File: src/rtl/sum_fifo.sv
// sum_fifo: first-word fall-through FIFO for {sum, zero-flag} words coming
// from a registered adder stage. It reports its occupancy and has a sticky
// overflow flag.
// Optional feature: define SUM_FIFO_ZCNT_EN to add a saturating 16-bit
// counter of accepted zero words (zcnt) and its synchronous clear (zcnt_clr).
module sum_fifo #(
  parameter int unsigned SWIDTH = 9,
  parameter int unsigned DEPTH  = 4,
  parameter int unsigned AW     = 2
) (
  input  logic              clk,
  input  logic              rst,
  input  logic              in_vld,
  input  logic [SWIDTH-1:0] in_sum,
  input  logic              in_zero,
  output logic              in_rdy,
  output logic              out_vld,
  output logic [SWIDTH-1:0] out_sum,
  output logic              out_zero,
  input  logic              out_rdy,
  output logic [AW:0]       level,
`ifdef SUM_FIFO_ZCNT_EN
  output logic [15:0]       zcnt,
  input  logic              zcnt_clr,
`endif
  output logic              ovf
);

  localparam int unsigned DW = SWIDTH + 1;
  localparam int unsigned LW = AW + 1;

  logic [DW-1:0] mem_q [DEPTH];
  logic [AW-1:0] wr_ptr_q, wr_ptr_d;
  logic [AW-1:0] rd_ptr_q, rd_ptr_d;
  logic [LW-1:0] level_q, level_d;
  logic          ovf_q, ovf_d;
  logic          push, pop;

  // Handshake flags are decoded from registered occupancy only.
  assign in_rdy  = (level_q != LW'(DEPTH));
  assign out_vld = (level_q != '0);
  assign push    = in_vld & in_rdy;
  assign pop     = out_vld & out_rdy;

  // The head entry is read straight from storage (fall-through).
  assign {out_sum, out_zero} = mem_q[rd_ptr_q];
  assign level = level_q;
  assign ovf   = ovf_q;

  // Next-state for the pointers, the occupancy and the sticky overflow flag.
  always_comb begin
    wr_ptr_d = wr_ptr_q;
    rd_ptr_d = rd_ptr_q;
    level_d  = level_q;
    ovf_d    = ovf_q | (in_vld & ~in_rdy);
    if (push) wr_ptr_d = wr_ptr_q + AW'(1);
    if (pop)  rd_ptr_d = rd_ptr_q + AW'(1);
    case ({push, pop})
      2'b10:   level_d = level_q + LW'(1);
      2'b01:   level_d = level_q - LW'(1);
      default: level_d = level_q;
    endcase
  end

  // Control state register; the async reset discards any entries in flight.
  always_ff @(posedge clk or posedge rst) begin
    if (rst) begin
      wr_ptr_q <= '0;
      rd_ptr_q <= '0;
      level_q  <= '0;
      ovf_q    <= 1'b0;
    end else begin
      wr_ptr_q <= wr_ptr_d;
      rd_ptr_q <= rd_ptr_d;
      level_q  <= level_d;
      ovf_q    <= ovf_d;
    end
  end

  // Storage write; the contents are deliberately not reset.
  always_ff @(posedge clk) begin
    if (push) mem_q[wr_ptr_q] <= {in_sum, in_zero};
  end

`ifdef SUM_FIFO_ZCNT_EN
  logic [15:0] zcnt_q, zcnt_d;

  // Saturating zero-word counter; a clear wins over a same-cycle increment.
  always_comb begin
    zcnt_d = zcnt_q;
    if (zcnt_clr)
      zcnt_d = '0;
    else if (push && in_zero && (zcnt_q != 16'hFFFF))
      zcnt_d = zcnt_q + 16'd1;
  end

  // Zero-word counter register.
  always_ff @(posedge clk or posedge rst) begin
    if (rst) zcnt_q <= '0;
    else     zcnt_q <= zcnt_d;
  end

  assign zcnt = zcnt_q;
`endif

endmodule
File: config.mk
export PLATFORM = ihp-sg13g2
export DESIGN_NAME = sum_fifo
export DESIGN_NICKNAME = d
export VERILOG_FILES = /design/src/rtl/sum_fifo.sv
export SDC_FILE = /design/constraint.sdc
export NUM_CORES = 1
export LEC_CHECK = 0
export BUFFER_PORTS_ARGS = -buffer_cell sg13g2_buf_2
export CORE_ASPECT_RATIO = 1.1
export CORE_MARGIN = 30
export CORE_UTILIZATION = 57
export DETAILED_ROUTE_END_ITERATION = 6
export PLACE_DENSITY_LB_ADDON = 0.08
export SETUP_SLACK_MARGIN = 0.3
export SLEW_MARGIN = 25
export SYNTH_ARGS = -nofsm -noshare
export SYNTH_HDL_FRONTEND = slang
export SYNTH_SLANG_ARGS = --single-unit
export TNS_END_PERCENT = 10
File: constraint.sdc
create_clock -name clk -period 1.2 [get_ports clk]
set_input_delay 0.18 -clock clk [delete_from_list [all_inputs] [get_ports clk]]
set_output_delay 0.18 -clock clk [all_outputs]
set_load 0.1 [all_outputs]
======== Word-level counts from Yosys, hierarchy flattened ========
Memories as Yosys holds them, arrays and structs flattened.
Index checks and enable logic that the tools add are counted.
operators by class
  reduce and logical (&&, ||, !) cells .... 2
  add/subtract/negate cells ............... 4
  eq/ne operators ......................... 3
  bitwise operators ....................... 5
  multiplexer cells ....................... 3
operator list
  cell                   count
  $pmux W3 S2            1
  $add A2 B1 Y2 const B  2
  $add A3 B1 Y3 const B  1
  $and A1 B1 Y1          3
  $ne A3 B3 Y1 const B   1
  $reduce_bool A3 Y1     1
  $sub A3 B1 Y3 const B  1
  $eq A2 B1 Y1 const B   1
  $eq A2 B2 Y1 const B   1
  $mux W1                2
  $reduce_bool A2 Y1     1
  $not A1 Y1             1
  $or A1 B1 Y1           1
storage, ports and cells
  register bits after elaboration ......... 8
  output and inout port bits .............. 16
  word-level logic and storage cells ...... 22
  memories kept ........................... 1
  RAM bits ................................ 40
  input bits .............................. 14
memory list
  memory  words  bits a word  rd ports  clocked after Yosys merged registers in  wr ports  line  text
  mem_q   4      10           1         0                                        1         32    logic [DW-1:0] mem_q [DEPTH];

======== Logic depth before layout (Yosys ltp) ========
Gate-level depths: netlist of the first run.
  depth in word-level cells ............... 4
  gate-level depth with buffers ........... 7
  depth with buffers taken out ............ 5

======== Worst setup path before layout of the first run ========
OpenSTA, ideal clock, no wires.
  path kind ............................... register -> register
  from .................................... reg level_q[0], in the netlist level[0]
  to ...................................... reg rd_ptr_q[1]
  setup time .............................. 130 ps
  required time ........................... 1,070 ps
  buffers on the path ..................... 1
  period minus slack after synthesis ...... 1,562 ps
  path slack .............................. -362 ps
  stages on the path, launching flop included .. 6
  arrival ................................. 1,432 ps
  path through ............................ dfrbpq_1 -> buf_8 -> nor2_2 -> nand2b_1 -> nand3_1 -> xnor2_1
between the ends
  cells in the longest elaborated chain, start to end .. 2
ends and longest elaborated chain
  what                    line  text
  from (decl)             35    logic [LW-1:0] level_q, level_d;
  from (signal assigned)  75    level_q <= level_d;
  $reduce_bool A3 Y1      41    assign out_vld = (level_q != '0);
  named net out_vld       17    output logic out_vld,
  $and A1 B1 Y1           43    assign pop = out_vld & out_rdy;
  to (signal assigned)    74    rd_ptr_q <= rd_ptr_d;
  to (decl)               34    logic [AW-1:0] rd_ptr_q, rd_ptr_d;
The timed path passes the listed nets, and every way through them passes these cells.
A chain may end at the register's enable or synchronous reset.

======== Worst setup path in the final report of the first run ========
  from .................................... reg rd_ptr_q[0]
  to ...................................... out out_sum[7]
between the ends
  cells in the longest elaborated chain, start to end .. 1
ends and longest elaborated chain
  what            line  text
  $mem_v2 Z4 W10  --
  to (decl)       18    output logic [SWIDTH-1:0] out_sum,
No other way between the ends.

==> results.toml, run 1 <==
[run_status]
outcome = "complete, no violations"

[synthesis]
synth-xor-area-share_pct = 1.44
synth-compound-area-share_pct = 2.47
synth_cell_type_count = 28
synthSimpleGateAreaFrac_pct = 5.44
yosys.area.top_type = "dfrbpq_1"
synth_ff_type = "dfrbpq_1"
yosysSeqAreaShare_pct = 58.3
synthTopCellsByCount = "dfrbpq_1 (48), mux2_1 (41), mux4_1 (10), nand2_1 (5), buf_8 (4)"
synth_seq_cells = 48
syn_area_um2 = 4030
synthMuxAreaShare_pct = 27.9
yosysWarnings = 1
netlist_top_cells_area = "dfrbpq_1 (58%), mux2_1 (18%), mux4_1 (9.4%)"
synth_comb_area_leader = "multiplexers"
synth.avg_cell_area_um2 = 27.1
yosysMostFrequentCell = "dfrbpq_1"
syn_inst = 149
synth_top_area_share_pct = 58.3

[sta]
rsz0062_at_grt = "yes"
maxSlewViolCount = 0
fin_skew_ns = 0.00311
final.min_clock_period_ns = 1.10
maxSlewHeadroom_pct = 90.7
hold_ws_ns = 0.161
setup_viol = 0
period_share_pct = 92.0
drv_fanout = 0
tightest_slew_ns = 0.233
fmax_mhz = 905
final_hold_viol_count = 0

[floorplan]
coreArea_um2 = 6930
start_util_pct = 58.2
die_w_um = 140
row_count = 23
die-area_um2 = 20800
boundaryPins = 30
die_h_um = 148
nWellTaps = 0

[drt]
metal4_length_um = 132
vias = 1368
wl_metal3_um = 2700
drc = 0
drt-total-wl_um = 6570
drt-metal2-wl_um = 3740
ant_nets = 0
avgViaCountPerCell = 5.61
drt_iter0_drc = 70
wl_per_cell_um = 26.9
firstDrtPassIters = 4

[setup_path]
r2r_end = "mem_q[0][2]$_DFFE_PP_"
cp-end-kind = "primary output"
cp.required_ns = 1.02
worst-path-buf-inv = 2
path_class = "flip-flop to primary output"
worst_path_max_delay_cell = "mux4_1"
r2r-start = "level[0]$_DFFE_PP0P_"
ff2ff_path_depth = 6
startpoint_type = "flip-flop"
slowest_delay_ns = 0.25
worst-path-max-fanout = 7
cp.arrival_ns = 0.92
r2r_slack_ns = 0.19
path_delay_family = "multiplexers"
cp_cell_sequence = "buf_16, mux4_1, buf_8"

[layout]
n_fill_cell = 297
final-seq-area_um2 = 2360
fin_util_pct = 72.3
area_growth_pct = 24.2
finalNetCount = 253
multi_input_area_um2 = 1510
layout.cells.non_filler = 244
n_antenna_cell = 0
drive_gt1_share_pct = 22.5

[clocking]
cts_tree = "built"
clk_latency_ns = 0.23
clk_path_buf_depth = 2
root_buffer = "buf_4"
clk_pin_slew_ns = 0.05
cts_hold_buf = 0
clock-sinks = 48
htreeDepth = 3
cts_made_buffers = 9

[placed_design]
numPortBuffers = 29
dp_hpwl_um = 5040
dp_cells = 223
gpl.final_weighted_congestion = 0.511

[grt]
grt_pass1_vias = 1486
grt.total_usage_pct = 4.47
grt_overflow_total = 0
antenna_found_initial = 0
grt_first_pass_wirelength_um = 10100
grt_start_max_net_pins = 9

[run]
maxCapViolCount = 0

[hold_path]
hold-path-cell-count = 3
worstHoldStart = "in_vld"
hold_end = "wr_ptr_q[0]$_DFFE_PP0P_"
hold_path.class = "input port to flip-flop"
-- worst reg2reg max path, stage by stage (launching register included) --
cell,delay [ns]
dfrbpq_2,0.20
nor2_2,0.10
and2_2,0.18
inv_8,0.03
nand3_1,0.04
buf_1,0.15
mux2_1,0.20
-- layout by cell type (no fill, tap or decap), drive strengths merged, types with 2 or more instances in the layout --
| cell type | count |
|---|---|
| a21o | 2 |
| a21oi | 4 |
| buf | 66 |
| dfrbpq | 48 |
| inv | 2 |
| mux2 | 41 |
| mux4 | 10 |
| nand2 | 5 |
| nand2b | 3 |
| nand3 | 3 |
| nor2 | 4 |
| nor2b | 4 |
| nor3 | 2 |
| o21ai | 2 |
| tiehi | 40 |
| xnor2 | 3 |
-- per-stage QoR --
step	setup TNS (ns)	instance area [um2]	setup slack [ns]
finish	0	5010	0.0956
floorplan	-0.354	4330	-0.194
global route	0	5010	0.0367
detailed placement	0	4580	0.169
global placement	0	4580	0.192
CTS	0	4920	0.0826
-- cells by family after synthesis --
family | Yosys count
simple gates | 24
buf+inv | 12
compound gates | 9
other cells | 1
mux | 51
flops | 48
xor+xnor | 4
-- registers in the layout (all words and copies together), names as in the netlist --
signal / cells
mem_q: 40
level: 3
wr_ptr_q: 2
ovf: 1
rd_ptr_q: 2
-- timing repair --
| item | in CTS | in global routing |
|---|---|---|
| resized for setup | 23 | 8 |
| setup buffers | 1 | 4 |
| setup endpoints to repair | 53 | 55 |
| pin swaps | 0 | 1 |
-- how the worst max path moves through the flow --
stage | start | endpoint | slack, ns | cells past startpoint
after floorplan | level[0]$_DFFE_PP0P_ | rd_ptr_q[1]$_DFFE_PP0P_ | -0.19 | 5
after global placement | in_vld | mem_q[1][5]$_DFFE_PP_ | 0.19 | 6
after detailed placement | in_vld | mem_q[1][6]$_DFFE_PP_ | 0.17 | 6
after CTS | rd_ptr_q[0]$_DFFE_PP0P_ | out_sum[7] | 0.08 | 3
after global routing | level[0]$_DFFE_PP0P_ | in_rdy | 0.04 | 4
final | rd_ptr_q[0]$_DFFE_PP0P_ | out_sum[7] | 0.1 | 3
-- final cells by class --
class	count	area share (%)
tie	40	5.79
clock buffer	16	3.62
inverter	2	0.471
timing repair buffer	50	12.9
multi-input combinational	88	30.1
sequential	48	47.1
-- metal layers --
metal   track usage [%]  up-vias  share of wire, %
Metal1                -      733                 -
Metal2             11.8      615                57
Metal3             6.66       20                41
Metal4                0        0               2.0
Metal5                0        -                 0
Power of run 1 is left out: the tool's default activity adds up to more than one toggle a clock period on the data nets, which glitch-free logic cannot reach.
==> run 2: changes to the inputs <==
==> constraint.sdc (replaced) <==
create_clock -name clk -period 1.12 [get_ports clk]
set_input_delay 0.168 -clock clk [delete_from_list [all_inputs] [get_ports clk]]
set_output_delay 0.168 -clock clk [all_outputs]
set_load 0.1 [all_outputs]
==> results.toml, run 2 (same netlist as run 1, synthesis figures left out) <==
[drt]
drt-total-wl_um = 6690
drt_iter0_drc = 61
avgViaCountPerCell = 5.62
drc = 0
firstDrtPassIters = 4
ant_nets = 0
drt-metal2-wl_um = 3620
wl_per_cell_um = 27.8
vias = 1355
metal4_length_um = 151
wl_metal3_um = 2920

[floorplan]
die_w_um = 140
nWellTaps = 0
die-area_um2 = 20800
coreArea_um2 = 6930
boundaryPins = 30
die_h_um = 148
row_count = 23
start_util_pct = 58.2

[setup_path]
r2r-start = "level[0]$_DFFE_PP0P_"
worst-path-max-fanout = 7
r2r_end = "mem_q[0][8]$_DFFE_PP_"
path_class = "flip-flop to primary output"
worst_path_max_delay_cell = "mux4_1"
worst-path-buf-inv = 2
startpoint_type = "flip-flop"
cp.arrival_ns = 0.93
worst_path_most_repeated_cell = "buf_8"
cp-end-kind = "primary output"
path_delay_family = "multiplexers"
cp_cell_sequence = "buf_8, mux4_1, buf_8"
ff2ff_path_depth = 6
cp.required_ns = 0.95
r2r_slack_ns = 0.14
slowest_delay_ns = 0.27

[layout]
largest_register_ffs = 40
drive_gt1_share_pct = 28.2
finalNetCount = 250
layout.cells.non_filler = 241
largest-register = "mem_q"
layout_commonest_cell = "dfrbpq_1"
area_growth_pct = 32.2
n_antenna_cell = 0
final-seq-area_um2 = 2360
n_fill_cell = 248
multi_input_area_um2 = 1530
layout_common_cells = "dfrbpq_1 (42), mux2_1 (41), tiehi (40), buf_8 (17), buf_4 (14)"
fin_util_pct = 77.0

[hold_path]
hold_end = "mem_q[1][3]$_DFFE_PP_"
worstHoldStart = "in_sum[2]"
hold_path.class = "input port to flip-flop"
hold-path-cell-count = 2

[grt]
grt_pass1_vias = 1498
grt.total_usage_pct = 4.46
grt_overflow_total = 0
antenna_found_initial = 0
grt_first_pass_wirelength_um = 10000
grt_start_max_net_pins = 9

[sta]
drv_fanout = 0
setup_viol = 0
maxSlewHeadroom_pct = 90.9
fmax_mhz = 910
final.min_clock_period_ns = 1.10
rsz0062_at_grt = "yes"
period_share_pct = 98.1
fin_skew_ns = 0.00656
final_hold_viol_count = 0
tightest_slew_ns = 0.229
maxSlewViolCount = 0

[clocking]
htreeDepth = 3
root_buffer = "buf_4"
clock-sinks = 48
cts_tree = "built"
clk_pin_slew_ns = 0.05
clk_path_buf_depth = 2
cts_made_buffers = 9
clk_latency_ns = 0.23

[placed_design]
dp_hpwl_um = 5120
numPortBuffers = 29
dp_cells = 223
gpl.final_weighted_congestion = 0.510

[run_status]
outcome = "complete, no violations"

[run]
maxCapViolCount = 0
[run 2: cell types whose count changed in the layout (fill, tap and decap cells not counted), moves of 2 or more]
cell     change
nand2_2      +2
buf_2        -7
buf_4        +3
buf_8        +5
nor2_1       -2
buf_1       -10
nand2_1      -2
nor2_2       +2
buf_16       +6
[run 2: cell type report]
| class | count | area share, % |
|---|---|---|
| tie | 40 | 5.44 |
| clock buffer | 16 | 3.40 |
| sequential | 48 | 44.3 |
| multi-input combinational | 88 | 28.7 |
| timing repair buffer | 47 | 17.7 |
| inverter | 2 | 0.442 |
[run 2: worst max-delay path by stage]
stage | start | to | slack, ns | cells after the start
after detailed placement | level[0]$_DFFE_PP0P_ | mem_q[0][8]$_DFFE_PP_ | 0.12 | 6
after global routing | rd_ptr_q[0]$_DFFE_PP0P_ | out_sum[8] | -0.03 | 3
after floorplan | level[0]$_DFFE_PP0P_ | rd_ptr_q[1]$_DFFE_PP0P_ | -0.27 | 5
after global placement | in_vld | mem_q[1][3]$_DFFE_PP_ | 0.15 | 6
after CTS | rd_ptr_q[0]$_DFFE_PP0P_ | out_sum[8] | 0.002 | 3
final | rd_ptr_q[0]$_DFFE_PP0P_ | out_sum[7] | 0.02 | 3
[run 2: layer usage]
layer	global-route usage [%]	vias to the layer above	part of all wire (%)
Metal5	0	-	0
Metal2	11.2	605	54
Metal3	7.00	19	44
Metal4	0.155	0	2.3
Metal1	-	731	-
[run 2: repair_timing]
item / in CTS / in global routing
pin swaps: 0 / 3
hold buffers: 0 / 0
endpoints found under the hold margin: 0 / 0
setup buffers: 1 / 1
setup endpoints to repair: 56 / 60
resized for setup: 12 / 44
[run 2: worst register-to-register path: stages, from the launching register on]
cell	delay, ns
dfrbpq_2	0.21
nor2_2	0.10
and2_2	0.18
inv_8	0.04
nand3_1	0.05
buf_4	0.12
mux2_1	0.17
[run 2: stage by stage]
stage | instance area (um2) | setup slack, ns | setup TNS, ns | hold WS, ns
finish | 5330 | 0.0212 | 0 | 0.148
detailed placement | 4800 | 0.119 | 0 | 0.276
global route | 5330 | -0.0296 | -0.102 | 0.130
CTS | 5060 | 0.00164 | 0 | 0.136
floorplan | 4330 | -0.274 | -1.38 | 0.278
global placement | 4800 | 0.150 | 0 | 0.276
Power of run 2 is left out for the same reason.
